$ cat config.mk
export PLATFORM = asap7
export DESIGN_NAME = im_loader
export DESIGN_NICKNAME = d
export VERILOG_FILES = /design/src/rtl/im_loader_pkg.sv /design/src/rtl/im_loader_word_packer.sv /design/src/rtl/im_loader.sv
export SDC_FILE = /design/constraint.sdc
export NUM_CORES = 1
export LEC_CHECK = 0
export BUFFER_PORTS_ARGS = -buffer_cell BUFx2_ASAP7_75t_R
export CAP_MARGIN = 20
export CORE_UTILIZATION = 26
export CORNER = WC
export CTS_CLUSTER_DIAMETER = 20
export DETAILED_ROUTE_END_ITERATION = 8
export MAX_ROUTING_LAYER = M5
export PLACE_DENSITY_LB_ADDON = 0.08
export SLEW_MARGIN = 20
export SYNTH_ARGS = -nofsm -noshare
export SYNTH_HDL_FRONTEND = slang
export SYNTH_SLANG_ARGS = --single-unit
$ cat constraint.sdc
# times in ps, capacitances in fF
create_clock -name clk_i -period 539 [get_ports clk_i]
set_input_delay 107.8 -clock clk_i [delete_from_list [all_inputs] [get_ports clk_i]]
set_output_delay 107.8 -clock clk_i [all_outputs]
set_load 0.5 [all_outputs]
$ cat src/rtl/im_loader_pkg.sv
// Shared definitions for the instruction-memory loader: FSM state codes,
// frame field widths and the default load address / IM capacity.
package im_loader_pkg;

   localparam logic [31:0] IM_BASE_ADDR = 32'h0000_3000;
   localparam int          IM_DEPTH     = 4096;

   localparam int BYTE_W = 8;
   localparam int CNT_W  = 16;
   localparam int WORD_W = 32;

   typedef enum logic [2:0] {
      S_IDLE   = 3'd0,
      S_HDR_HI = 3'd1,
      S_HDR_LO = 3'd2,
      S_DATA   = 3'd3,
      S_CHK    = 3'd4,
      S_DONE   = 3'd5,
      S_ERR    = 3'd6
   } state_e;

endpackage

$ cat src/rtl/im_loader_word_packer.sv
// Packs the payload byte stream into big-endian 32-bit words. The previous
// three bytes are held in a shift register; the fourth byte completes the
// word combinationally so the loader can register it on the same edge.
import im_loader_pkg::*;

module im_loader_word_packer (
   input  logic                clk_i,
   input  logic                reset_ni,
   input  logic                clr_i,
   input  logic                byte_en_i,
   input  logic [BYTE_W-1:0]   byte_i,
   output logic [WORD_W-1:0]   word_o,
   output logic                word_valid_o
);

   logic [1:0]  idx_q;
   logic [23:0] sr_q;

   // Byte index wraps naturally after the fourth byte; clear restarts a frame.
   always_ff @(posedge clk_i or negedge reset_ni) begin
      if (!reset_ni) begin
         idx_q <= 2'd0;
         sr_q  <= '0;
      end else if (clr_i) begin
         idx_q <= 2'd0;
         sr_q  <= '0;
      end else if (byte_en_i) begin
         idx_q <= idx_q + 2'd1;
         sr_q  <= {sr_q[15:0], byte_i};
      end
   end

   assign word_valid_o = byte_en_i && (idx_q == 2'd3);
   assign word_o       = {sr_q, byte_i};

endmodule

$ cat src/rtl/im_loader.sv
// Instruction-memory loader: takes a framed byte stream from the host link,
// writes packed words to the IM write port and holds the CPU meanwhile.
//
// state    | meaning
// ---------+------------------------------------------------------------
// S_IDLE   | waiting for start, nothing loaded since reset
// S_HDR_HI | expecting word-count high byte
// S_HDR_LO | expecting word-count low byte, count range check
// S_DATA   | receiving payload bytes, one IM write per 4 bytes
// S_CHK    | expecting checksum byte (XOR of payload)
// S_DONE   | load finished with matching checksum
// S_ERR    | load aborted: count too large or checksum mismatch
import im_loader_pkg::*;

module im_loader #(
   parameter logic [31:0] BASE_ADDR = IM_BASE_ADDR,
   parameter int          DEPTH     = IM_DEPTH
) (
   input  logic               clk_i,
   input  logic               reset_ni,
   input  logic               start_i,
   input  logic [BYTE_W-1:0]  in_data_i,
   input  logic               in_valid_i,
   output logic               in_ready_o,
   output logic               im_we_o,
   output logic [31:0]        im_addr_o,
   output logic [WORD_W-1:0]  im_wdata_o,
   output logic               cpu_hold_o,
   output logic               busy_o,
   output logic               done_o,
   output logic               error_o
);

   localparam logic [CNT_W-1:0] DEPTH_C = CNT_W'(DEPTH);

   state_e              state_q;
   logic [31:0]         addr_q;
   logic [WORD_W-1:0]   wdata_q;
   logic                we_q;
   logic                hold_q;
   logic                done_q;
   logic                err_q;
   logic [CNT_W-1:0]    cnt_q;
   logic [CNT_W-1:0]    words_q;
   logic [BYTE_W-1:0]   chk_q;

   logic                in_ready;
   logic                accept;
   logic                start_fire;
   logic [CNT_W-1:0]    cnt_full;
   logic [WORD_W-1:0]   pk_word;
   logic                pk_valid;

   // Ready decode. In DATA, ready drops once all N words have been packed so
   // the checksum byte is never taken while the last word is still being
   // strobed; the FSM moves to S_CHK on that strobe.
   always_comb begin
      in_ready = 1'b0;
      unique case (state_q)
         S_HDR_HI, S_HDR_LO, S_CHK: in_ready = 1'b1;
         S_DATA:                    in_ready = (words_q != cnt_q);
         default:                   in_ready = 1'b0;
      endcase
   end

   assign accept     = in_valid_i && in_ready;
   assign start_fire = start_i && ((state_q == S_IDLE) || (state_q == S_DONE) ||
                                   (state_q == S_ERR));
   assign cnt_full   = {cnt_q[15:8], in_data_i};

   im_loader_word_packer u_packer (
      .clk_i        (clk_i),
      .reset_ni     (reset_ni),
      .clr_i        (start_fire),
      .byte_en_i    (accept && (state_q == S_DATA)),
      .byte_i       (in_data_i),
      .word_o       (pk_word),
      .word_valid_o (pk_valid)
   );

   // Loader FSM, write port, address/word counters and running checksum.
   always_ff @(posedge clk_i or negedge reset_ni) begin
      if (!reset_ni) begin
         state_q <= S_IDLE;
         addr_q  <= BASE_ADDR;
         wdata_q <= '0;
         we_q    <= 1'b0;
         hold_q  <= 1'b0;
         done_q  <= 1'b0;
         err_q   <= 1'b0;
         cnt_q   <= '0;
         words_q <= '0;
         chk_q   <= '0;
      end else begin
         we_q <= 1'b0;
         if (we_q) addr_q <= addr_q + 32'd4;
         unique case (state_q)
            S_IDLE, S_DONE, S_ERR: begin
               if (start_i) begin
                  state_q <= S_HDR_HI;
                  addr_q  <= BASE_ADDR;
                  hold_q  <= 1'b1;
                  done_q  <= 1'b0;
                  err_q   <= 1'b0;
                  chk_q   <= '0;
                  words_q <= '0;
                  cnt_q   <= '0;
               end
            end
            S_HDR_HI: begin
               if (accept) begin
                  cnt_q[15:8] <= in_data_i;
                  state_q     <= S_HDR_LO;
               end
            end
            S_HDR_LO: begin
               if (accept) begin
                  cnt_q <= cnt_full;
                  if (cnt_full > DEPTH_C) begin
                     state_q <= S_ERR;
                     err_q   <= 1'b1;
                     hold_q  <= 1'b0;
                  end else if (cnt_full == '0) begin
                     state_q <= S_CHK;
                  end else begin
                     state_q <= S_DATA;
                  end
               end
            end
            S_DATA: begin
               if (accept) begin
                  chk_q <= chk_q ^ in_data_i;
                  if (pk_valid) begin
                     we_q    <= 1'b1;
                     wdata_q <= pk_word;
                     words_q <= words_q + 16'd1;
                  end
               end
               if (we_q && (words_q == cnt_q)) state_q <= S_CHK;
            end
            S_CHK: begin
               if (accept) begin
                  hold_q <= 1'b0;
                  if (in_data_i == chk_q) begin
                     state_q <= S_DONE;
                     done_q  <= 1'b1;
                  end else begin
                     state_q <= S_ERR;
                     err_q   <= 1'b1;
                  end
               end
            end
            default: state_q <= S_IDLE;
         endcase
      end
   end

   assign in_ready_o = in_ready;
   assign im_we_o    = we_q;
   assign im_addr_o  = addr_q;
   assign im_wdata_o = wdata_q;
   assign cpu_hold_o = hold_q;
   assign busy_o     = (state_q != S_IDLE) && (state_q != S_DONE) && (state_q != S_ERR);
   assign done_o     = done_q;
   assign error_o    = err_q;

endmodule

==> results of run 1 <==
routing by layer:
metal / track usage, % / vias to the layer above / routed length [um]
M3: 13.27 / 239 / 1282
M5: 1.381 / 0 / 43
M1: - / 2847 / -
M7: - / - / 0
M2: 16.90 / 4362 / 1236
M4: 2.138 / 51 / 150
M6: - / 0 / 0
synthesized netlist by cell type, types with 12 or more instances:
cell and count:
AO21x1 52, OR3x1 51, AND2x2 14, INVx1 119
OR4x1 13, NAND2x1 27, AND3x1 81, BUFx2 51
NOR2x1 18, DFFASRHQNx1 135, AOI21x1 21, OA21x2 12
OAI21x1 24, XNOR2x2 12, XOR2x2 15
where the power goes:
group	switching, uW	leakage, uW	internal (uW)
Sequential	48.9	0.283	288
Clock	99.9	0.0998	135
Combinational	225	0.963	215
Total	374	1.35	638
logic make-up after synthesis:
logic type,synth area share (%)
buf+inv,9.039
simple gates,20.60
compound gates,17.17
xor+xnor,4.297
other cells,0.08344
flops,48.81
timing repair:
action	4_1_cts	5_1_grt
setup endpoints to repair	2	5
gates resized for setup	6	6
pin swaps	10	6
setup buffers	19	4
hold buffers	0	1
hold endpoints to repair	0	10
registers in the layout, indices dropped and copies added, names as in the netlist:
signal	flops
im_wdata_o	32
im_addr_o	30
u_packer.sr_q	24
cnt_q	16
words_q	16
chk_q	8
state_q	3
u_packer.idx_q	2
cpu_hold_o	1
done_o	1
error_o	1
im_we_o	1
worst min-delay path by stage:
stage / cells after the start / to / from / slack, ps
6_report: 2 / im_wdata_o[29]$_DFFE_PN0P_ / reset_ni / 27
5_1_grt: 2 / cnt_q[0]$_DFFE_PN0P_ / in_data_i[0] / 21
4_1_cts: 1 / im_wdata_o[29]$_DFFE_PN0P_ / reset_ni / 0.6
3_5_place_dp: 1 / u_packer.sr_q[14]$_DFFE_PN0P_ / u_packer.sr_q[6]$_DFFE_PN0P_ / 81
3_3_place_gp: 1 / u_packer.sr_q[11]$_DFFE_PN0P_ / u_packer.sr_q[3]$_DFFE_PN0P_ / 81
2_1_floorplan: 0 / im_addr_o[12]$_DFF_PN1_ / reset_ni / 65
worst reg2reg max path, delay by kind of cell, from the launching register on:
kind / cells / stage delay, ps
AND/OR/NAND/NOR: 2 / 111
AO/OA/AOI/OAI: 3 / 129
XOR/XNOR: 1 / 50
flip-flops: 1 / 97
buffers and inverters: 2 / 98
through the flow:
stage               utilization (%)  hold WS [ps]  TNS, ps
floorplan                         -         64.96   -1.914
global placement              30.58         80.53        0
detailed placement            30.58         81.50        0
CTS                           32.25        0.6368   -84.94
global route                  32.39         20.58   -107.1
finish                        32.39         26.94   -78.10
area by class of cell:
class | count | area [um^2] | share of cell area [%]
Clock buffer | 23 | 4.301 | 3.318
Clock inverter | 9 | 0.7727 | 0.5960
Inverter | 119 | 5.220 | 4.026
Multi-Input combinational cell | 420 | 44.24 | 34.12
Sequential cell | 135 | 51.18 | 39.47
Tap cell | 148 | 4.316 | 3.329
Tie cell | 137 | 5.992 | 4.622
Timing Repair Buffer | 176 | 13.63 | 10.52
==> impl_metrics.toml, run 1 <==
[worst_setup_path]
crit_slowest_cell = "DFFASRHQNx1"
crit_required_ps = 431
cp.depth = 6
r2r_end = "u_packer.sr_q[20]$_DFFE_PN0P_"
cp_max_fo = 3
crit_buf_inv = 1
timing.reg2reg.setup_slack_ps = 18
crit_path_end_kind = "primary output"
cp_data_arrival_time_ps = 509
crit_type = "flop to primary output"
critPathCapture = "in_ready_o"
r2r_start = "cnt_q[13]$_DFFE_PN0P_"
crit_chain = "XOR2x2, OR4x1, OR2x2, OA31x2, OR3x1, BUFx3"
r2r_cells = 8
cp-startpoint = "cnt_q[11]$_DFFE_PN0P_"
cp_slowest_stage_delay_ps = 111
critPathTopFamily = "simple AND/OR/NAND/NOR gates"
startpoint_type = "flop"

[finish]
mostFrequentLayoutCells = "159 x BUFx2, 135 x DFFASRHQNx1, 135 x TIEHIx1"
instances_no_fill = 1167
n_antenna_cell = 0
stdcell_area_um2 = 129.6
drive_gt1_share_pct = 29.34
final_common_cell = "BUFx2"
fillers = 1990
syn_to_final_growth_pct = 23.65
fin_nets = 1018

[clock_network]
htreeDepth = 4
clock_path_buffers = 2
clkTransAtPathRegs_ps = 24
cts_tree = "done"
clock_latency_ps = 128
cts_buffers = 17
cts_sinks = 135
cts_root_buf = "BUFx4"

[timing]
drv_slew = 0
max_freq_ghz = 1.620
max_slew_margin_pct = 31.11
worst_slew_pin_slew_ps = 220.5
fin_ws_ps = -78.10
clock_skew_ps = 8.561
report.final.setup_viol = 1
final_hold_viol_count = 0
rsz0062_at_grt = "yes"
min_period_over_period_pct = 114.5
period_needed_ps = 617.1

[placement]
placed_cells = 1111
gp_congestion = 0.5633
numPortBuffers = 79
post-dp-hpwl_um = 1971
dp_slack_ps = 26.43
placed_cell_area_um2 = 122.4

[routing]
drt-total-wl_um = 2712
firstDrtPassIters = 3
vias_per_cell = 6.426
wl_per_cell_um = 2.324
drt_iter0_markers = 173
ant_nets = 0
drc = 0
vias = 7499

[synthesis]
synth_top_area_share_pct = 48.81
ys.flop_type = "DFFASRHQNx1"
seq_area_frac_synth_pct = 48.81
synthArstFlopShare_pct = 100.0
synthTopCellsByArea = "DFFASRHQNx1 49%, AND3x1 6.8%, INVx1 5.0%"
syn_area_per_cell_um2 = 0.1432
ys_seq_elements = 135
syn_area_um2 = 104.8
syn_inst = 732
yosys.area.top_type = "DFFASRHQNx1"
yosysUniqueCellTypes = 39
yosysWarnings = 1

[pwr]
p_per_area_nw_per_um2 = 7812
ir_worst_vdd_mv = 2.007
leakage_uw = 1.345
finalPower_uw = 1013

[floorplan]
core_area_um2 = 400.3
io_pins = 82
rows = 74
initial_core_util_pct = 26.19
dieArea_um2 = 487.6
dieWidth_um = 22.08
die_h_um = 22.08

[job]
maxCapViolCount = 0

[global_route]
track_usage_pct = 8.962
grt_pass1_vias = 6891
overflow = 0
grt_max_degree = 72
grt_pass1_wl_um = 4082

[min_path]
min_path_type = "input port to asynchronous set/reset pin"

[outcome]
status = "complete, but fails checks"
violations = "setup timing"
No activity file was read; power rests on OpenSTA's default activity.
==> run 2, diff against run 1 <==
--- a/config.mk
+++ b/config.mk
@@ -7,7 +7,7 @@
 export LEC_CHECK = 0
 export BUFFER_PORTS_ARGS = -buffer_cell BUFx2_ASAP7_75t_R
 export CAP_MARGIN = 20
-export CORE_UTILIZATION = 26
+export CORE_UTILIZATION = 54
 export CORNER = WC
 export CTS_CLUSTER_DIAMETER = 20
 export DETAILED_ROUTE_END_ITERATION = 8
==> impl_metrics.toml, run 2 (synthesized netlist as in run 1, its figures left out) <==
[outcome]
status = "complete, but fails checks"
violations = "setup timing"

[routing]
drc = 0
wl_m3_um = 1122
drt_iter0_markers = 183
drt-m2-wl_um = 812
wl_per_cell_um = 2.002
ant_nets = 0
wl_m4_um = 216
vias_per_cell = 6.928
firstDrtPassIters = 4
vias = 7614
drt-total-wl_um = 2200

[worst_setup_path]
cp_slowest_stage_delay_ps = 110
cp_data_arrival_time_ps = 511
cp_max_fo = 3
crit_path_end_kind = "primary output"
crit_slowest_cell = "DFFASRHQNx1"
crit_chain = "XOR2x2, AO221x1, OR3x1, OA31x2, OR3x1, BUFx3"
startpoint_type = "flop"
crit_type = "flop to primary output"
crit_required_ps = 431
path_common_cell = "OR3x1"

[timing]
rsz0062_at_grt = "yes"
worst_slew_pin_slew_ps = 222.4
min_period_over_period_pct = 114.8
final_hold_viol_count = 0
fin_ws_ps = -79.89
drv_slew = 0
max_freq_ghz = 1.616
period_needed_ps = 618.9
clock_skew_ps = 8.208
report.final.setup_viol = 70
max_slew_margin_pct = 30.51

[pwr]
leakage_uw = 1.366
p_per_area_nw_per_um2 = 7910
ir_worst_vdd_mv = 2.800

[clock_network]
cts_buffers = 17
cts_tree = "done"
clkTransAtPathRegs_ps = 23
cts_sinks = 135
htreeDepth = 4
clock_latency_ps = 124
cts_root_buf = "BUFx4"
clock_path_buffers = 2
ctsHoldBuffers = 0

[finish]
fillers = 1016
multi_input_area_um2 = 44.21
n_antenna_cell = 0
drive_gt1_share_pct = 27.88
instances_no_fill = 1099
register_area_um2 = 51.18
fin_nets = 997
syn_to_final_growth_pct = 22.19
mostFrequentLayoutCells = "135 x DFFASRHQNx1, 135 x TIEHIx1, 134 x BUFx2"
largest_register_ff_count = 32

[floorplan]
die_h_um = 15.93
core_area_um2 = 191.1
rows = 51
dieWidth_um = 15.93
io_pins = 82
initial_core_util_pct = 54.86
dieArea_um2 = 253.9

[job]
maxCapViolCount = 0

[placement]
gp_congestion = 0.6417
post-dp-hpwl_um = 1514
dp_slack_ps = 28.05
placed_cells = 1044
numPortBuffers = 79

[global_route]
grt_pass1_vias = 6959
track_usage_pct = 13.65
overflow = 0
grt_max_degree = 68
grt_pass1_wl_um = 3416

[min_path]
min_path_type = "input port to asynchronous set/reset pin"
-- run 2: cell count changes in the layout (fill, tap and decap cells not counted), moves of 2 or more --
cell,previous run,this run
INVx5,1,3
CKINVDCx6p67,0,2
INVx3,4,2
BUFx2,159,134
BUFx12f,0,4
BUFx6f,7,10
BUFx3,11,6
-- run 2: power by group --
group / leakage (uW) / switching, uW / internal (uW) / total (uW)
sequential: 0.283 / 52.1 / 288 / 340
combinational: 0.980 / 219 / 219 / 439
clock: 0.103 / 99.7 / 135 / 234
total: 1.37 / 371 / 641 / 1010
-- run 2: final timing paths --
path | slack (ps) | cells after the start | from | end
max | -80 | 6 | words_q[13]$_DFFE_PN0P_ | in_ready_o
min in group clk_i | 29 | 2 | in_data_i[1] | u_packer.sr_q[1]$_DFFE_PN0P_
min reg2reg | 77 | 1 | u_packer.sr_q[2]$_DFFE_PN0P_ | u_packer.sr_q[10]$_DFFE_PN0P_
min | 19 | 1 | reset_ni | im_addr_o[10]$_DFF_PN0_
max reg2reg | -35 | 9 | words_q[13]$_DFFE_PN0P_ | u_packer.idx_q[1]$_DFFE_PN0P_
max in group asynchronous | 347 | 2 | reset_ni | chk_q[6]$_DFFE_PN0P_
-- run 2: what timing repair did --
| item | CTS | global route |
|---|---|---|
| endpoints found under the hold margin | 0 | 0 |
| setup buffers | 6 | 15 |
| gates cloned | 0 | 3 |
| gates resized for setup | 5 | 20 |
| pin swaps | 6 | 28 |
| endpoints found under the setup margin | 2 | 22 |
-- run 2: area by class of cell --
type / count / area share, %
flip-flops and latches: 135 / 39.95
multi-input cells: 420 / 34.51
repair buffers: 155 / 10.08
tie cells: 137 / 4.677
inverters: 119 / 4.086
clock buffers: 21 / 3.243
well taps: 102 / 2.322
clock inverters: 10 / 1.138
-- run 2: stage by stage --
step	cell area (um^2)	TNS, ps	util (%)	power [uW]	hold WS [ps]
after floorplan	110.8	-1.914	-	657.4	64.96
after global placement	119.7	0	62.65	736.6	82.08
after detailed placement	119.7	0	62.65	742.9	83.33
after CTS	125.9	-84.81	65.89	985.5	24.27
after global routing	128.1	-1738	67.04	1050	17.65
final	128.1	-1374	67.04	1013	18.59
-- run 2: routing by layer --
metal  share of wire, %  GRT usage, %  vias up
M1                    -             -     2804
M5                  2.2         2.244        0
M6                    0             -        0
M2                   37         25.37     4245
M7                    0             -        -
M3                   51         21.24      496
M4                  9.8         2.493       69
-- run 2: worst max-delay path: cells and delay by family, from the launching register on --
kind | cells | cell delay (ps)
flip-flops | 1 | 110
AND/OR/NAND/NOR | 2 | 99
AO/OA/AOI/OAI | 2 | 97
buffers and inverters | 1 | 29
XOR/XNOR | 1 | 52
==> run 3, diff against run 2 <==
--- a/config.mk
+++ b/config.mk
@@ -7,7 +7,7 @@
 export LEC_CHECK = 0
 export BUFFER_PORTS_ARGS = -buffer_cell BUFx2_ASAP7_75t_R
 export CAP_MARGIN = 20
-export CORE_UTILIZATION = 54
+export CORE_UTILIZATION = 35
 export CORNER = WC
 export CTS_CLUSTER_DIAMETER = 20
 export DETAILED_ROUTE_END_ITERATION = 8
==> impl_metrics.toml, run 3 (synthesized netlist as in run 1, its figures left out) <==
[outcome]
status = "complete, but fails checks"
violations = "setup timing"

[finish]
drive_gt1_share_pct = 28.03
n_antenna_cell = 0
syn_to_final_growth_pct = 21.67
mostFrequentLayoutCells = "146 x BUFx2, 135 x DFFASRHQNx1, 135 x TIEHIx1"
largest_register_ff_count = 32
final_common_cell = "BUFx2"
fin_nets = 999
instances_no_fill = 1125

[global_route]
track_usage_pct = 10.08
m2_usage_pct = 19.32
grt_pass1_wl_um = 3598
grt_max_degree = 68
grt_pass1_vias = 6793
grt_use_m3_pct = 14.75
overflow = 0
grt_use_m4_pct = 1.990
grt-busiest-layer = "M2"

[clock_network]
cts_sinks = 135
cts_buffers = 17
clkTransAtPathRegs_ps = 22
cts_root_buf = "BUFx4"
cts_tree = "done"
clock_latency_ps = 125
clock_path_buffers = 2
htreeDepth = 4

[timing]
period_needed_ps = 613.7
final_hold_viol_count = 0
fin_ws_ps = -74.73
rsz0062_at_grt = "yes"
drv_slew = 0
max_slew_margin_pct = 31.97
hold_slack_ps = 20.45
worst_slew_pin_slew_ps = 217.7
max_freq_ghz = 1.629
report.final.setup_viol = 1
min_period_over_period_pct = 113.9
clock_skew_ps = 8.239

[routing]
firstDrtPassIters = 5
vias_per_cell = 6.460
ant_nets = 0
wl_per_cell_um = 2.032
vias = 7268
drt_iter0_markers = 174
drt-total-wl_um = 2286
drc = 0

[pwr]
switching_power_uw = 354.0
p_per_area_nw_per_um2 = 7778
p_clk_share_pct = 23.6
p_int_uw = 636.9
finalPower_uw = 992.2
ir_worst_vdd_mv = 2.683
leakage_uw = 1.320
seqPwrFrac_pct = 34.2
power.share.combinational_pct = 42.2
p_sw_share_pct = 35.68

[floorplan]
die_h_um = 19.31
dieArea_um2 = 372.8
rows = 63
dieWidth_um = 19.31
initial_core_util_pct = 35.67
io_pins = 82
core_area_um2 = 293.9

[job]
maxCapViolCount = 0

[placement]
numPortBuffers = 79
placed_cells = 1076
gp_congestion = 0.5618
post-dp-hpwl_um = 1636

[worst_setup_path]
crit_path_end_kind = "primary output"
crit_type = "flop to primary output"
startpoint_type = "flop"
cp_max_fo = 2
r2r_start = "words_q[2]$_DFFE_PN0P_"
crit_required_ps = 431
cp_data_arrival_time_ps = 506
cp-startpoint = "words_q[10]$_DFFE_PN0P_"

[min_path]
min_path_type = "input port to asynchronous set/reset pin"
-- run 3: timing repair --
item,4_1_cts,5_1_grt
setup buffers,12,5
hold buffers,1,0
hold endpoints to repair,1,0
resized for setup,2,6
endpoints found under the setup margin,2,5
pin swaps,7,6
-- run 3: path summary, 6_finish.rpt --
path / endpoint / slack (ps) / cells past startpoint
max in group asynchronous: im_addr_o[4]$_DFF_PN0_ / 357 / 3
min reg2reg: u_packer.sr_q[23]$_DFFE_PN0P_ / 77 / 1
min: im_addr_o[6]$_DFF_PN0_ / 20 / 2
max: in_ready_o / -75 / 6
min in group clk_i: cnt_q[1]$_DFFE_PN0P_ / 28 / 2
max reg2reg: words_q[12]$_DFFE_PN0P_ / 13 / 8
-- run 3: area by class of cell --
type | count | area, um^2
multi-input cells | 420 | 44.24
inverters | 119 | 5.234
tie cells | 137 | 5.992
fillers | 1616 | 166.4
clock buffers | 26 | 4.724
repair buffers | 157 | 12.12
clock inverters | 5 | 0.4082
well taps | 126 | 3.674
flip-flops and latches | 135 | 51.18
-- run 3: worst max-delay path, cell delays in order, from the launching register on --
cell         delay, ps
DFFASRHQNx1        108
XOR2x2              52
OR4x1               62
OR2x2               42
OA31x2              43
OR3x1               46
BUFx3               28
-- run 3: power by group through the flow --
stage	Clock [uW]	Combinational [uW]	Sequential [uW]
after floorplan	0	324	333
after detailed placement	0	397	345
final	234	419	340
after global placement	0	398	345
after global routing	245	446	345
after CTS	238	416	340
-- run 3: stage by stage --
| step | worst slack [ps] | area, um^2 | setup TNS, ps | utilization [%] |
|---|---|---|---|---|
| after global placement | 28.58 | 120.8 | 0 | 41.11 |
| after detailed placement | 26.48 | 120.8 | 0 | 41.11 |
| after floorplan | -1.914 | 110.8 | -1.914 | - |
| after CTS | -79.62 | 127.1 | -79.62 | 43.22 |
| after global routing | -91.54 | 127.6 | -91.54 | 43.40 |
| final | -74.73 | 127.6 | -74.73 | 43.40 |
-- run 3: layer usage --
| metal | wire (um) | vias to the layer above |
|---|---|---|
| M7 | 0 | - |
| M1 | - | 2807 |
| M3 | 1083 | 278 |
| M5 | 53 | 0 |
| M2 | 1014 | 4125 |
| M4 | 134 | 58 |
| M6 | 0 | 0 |
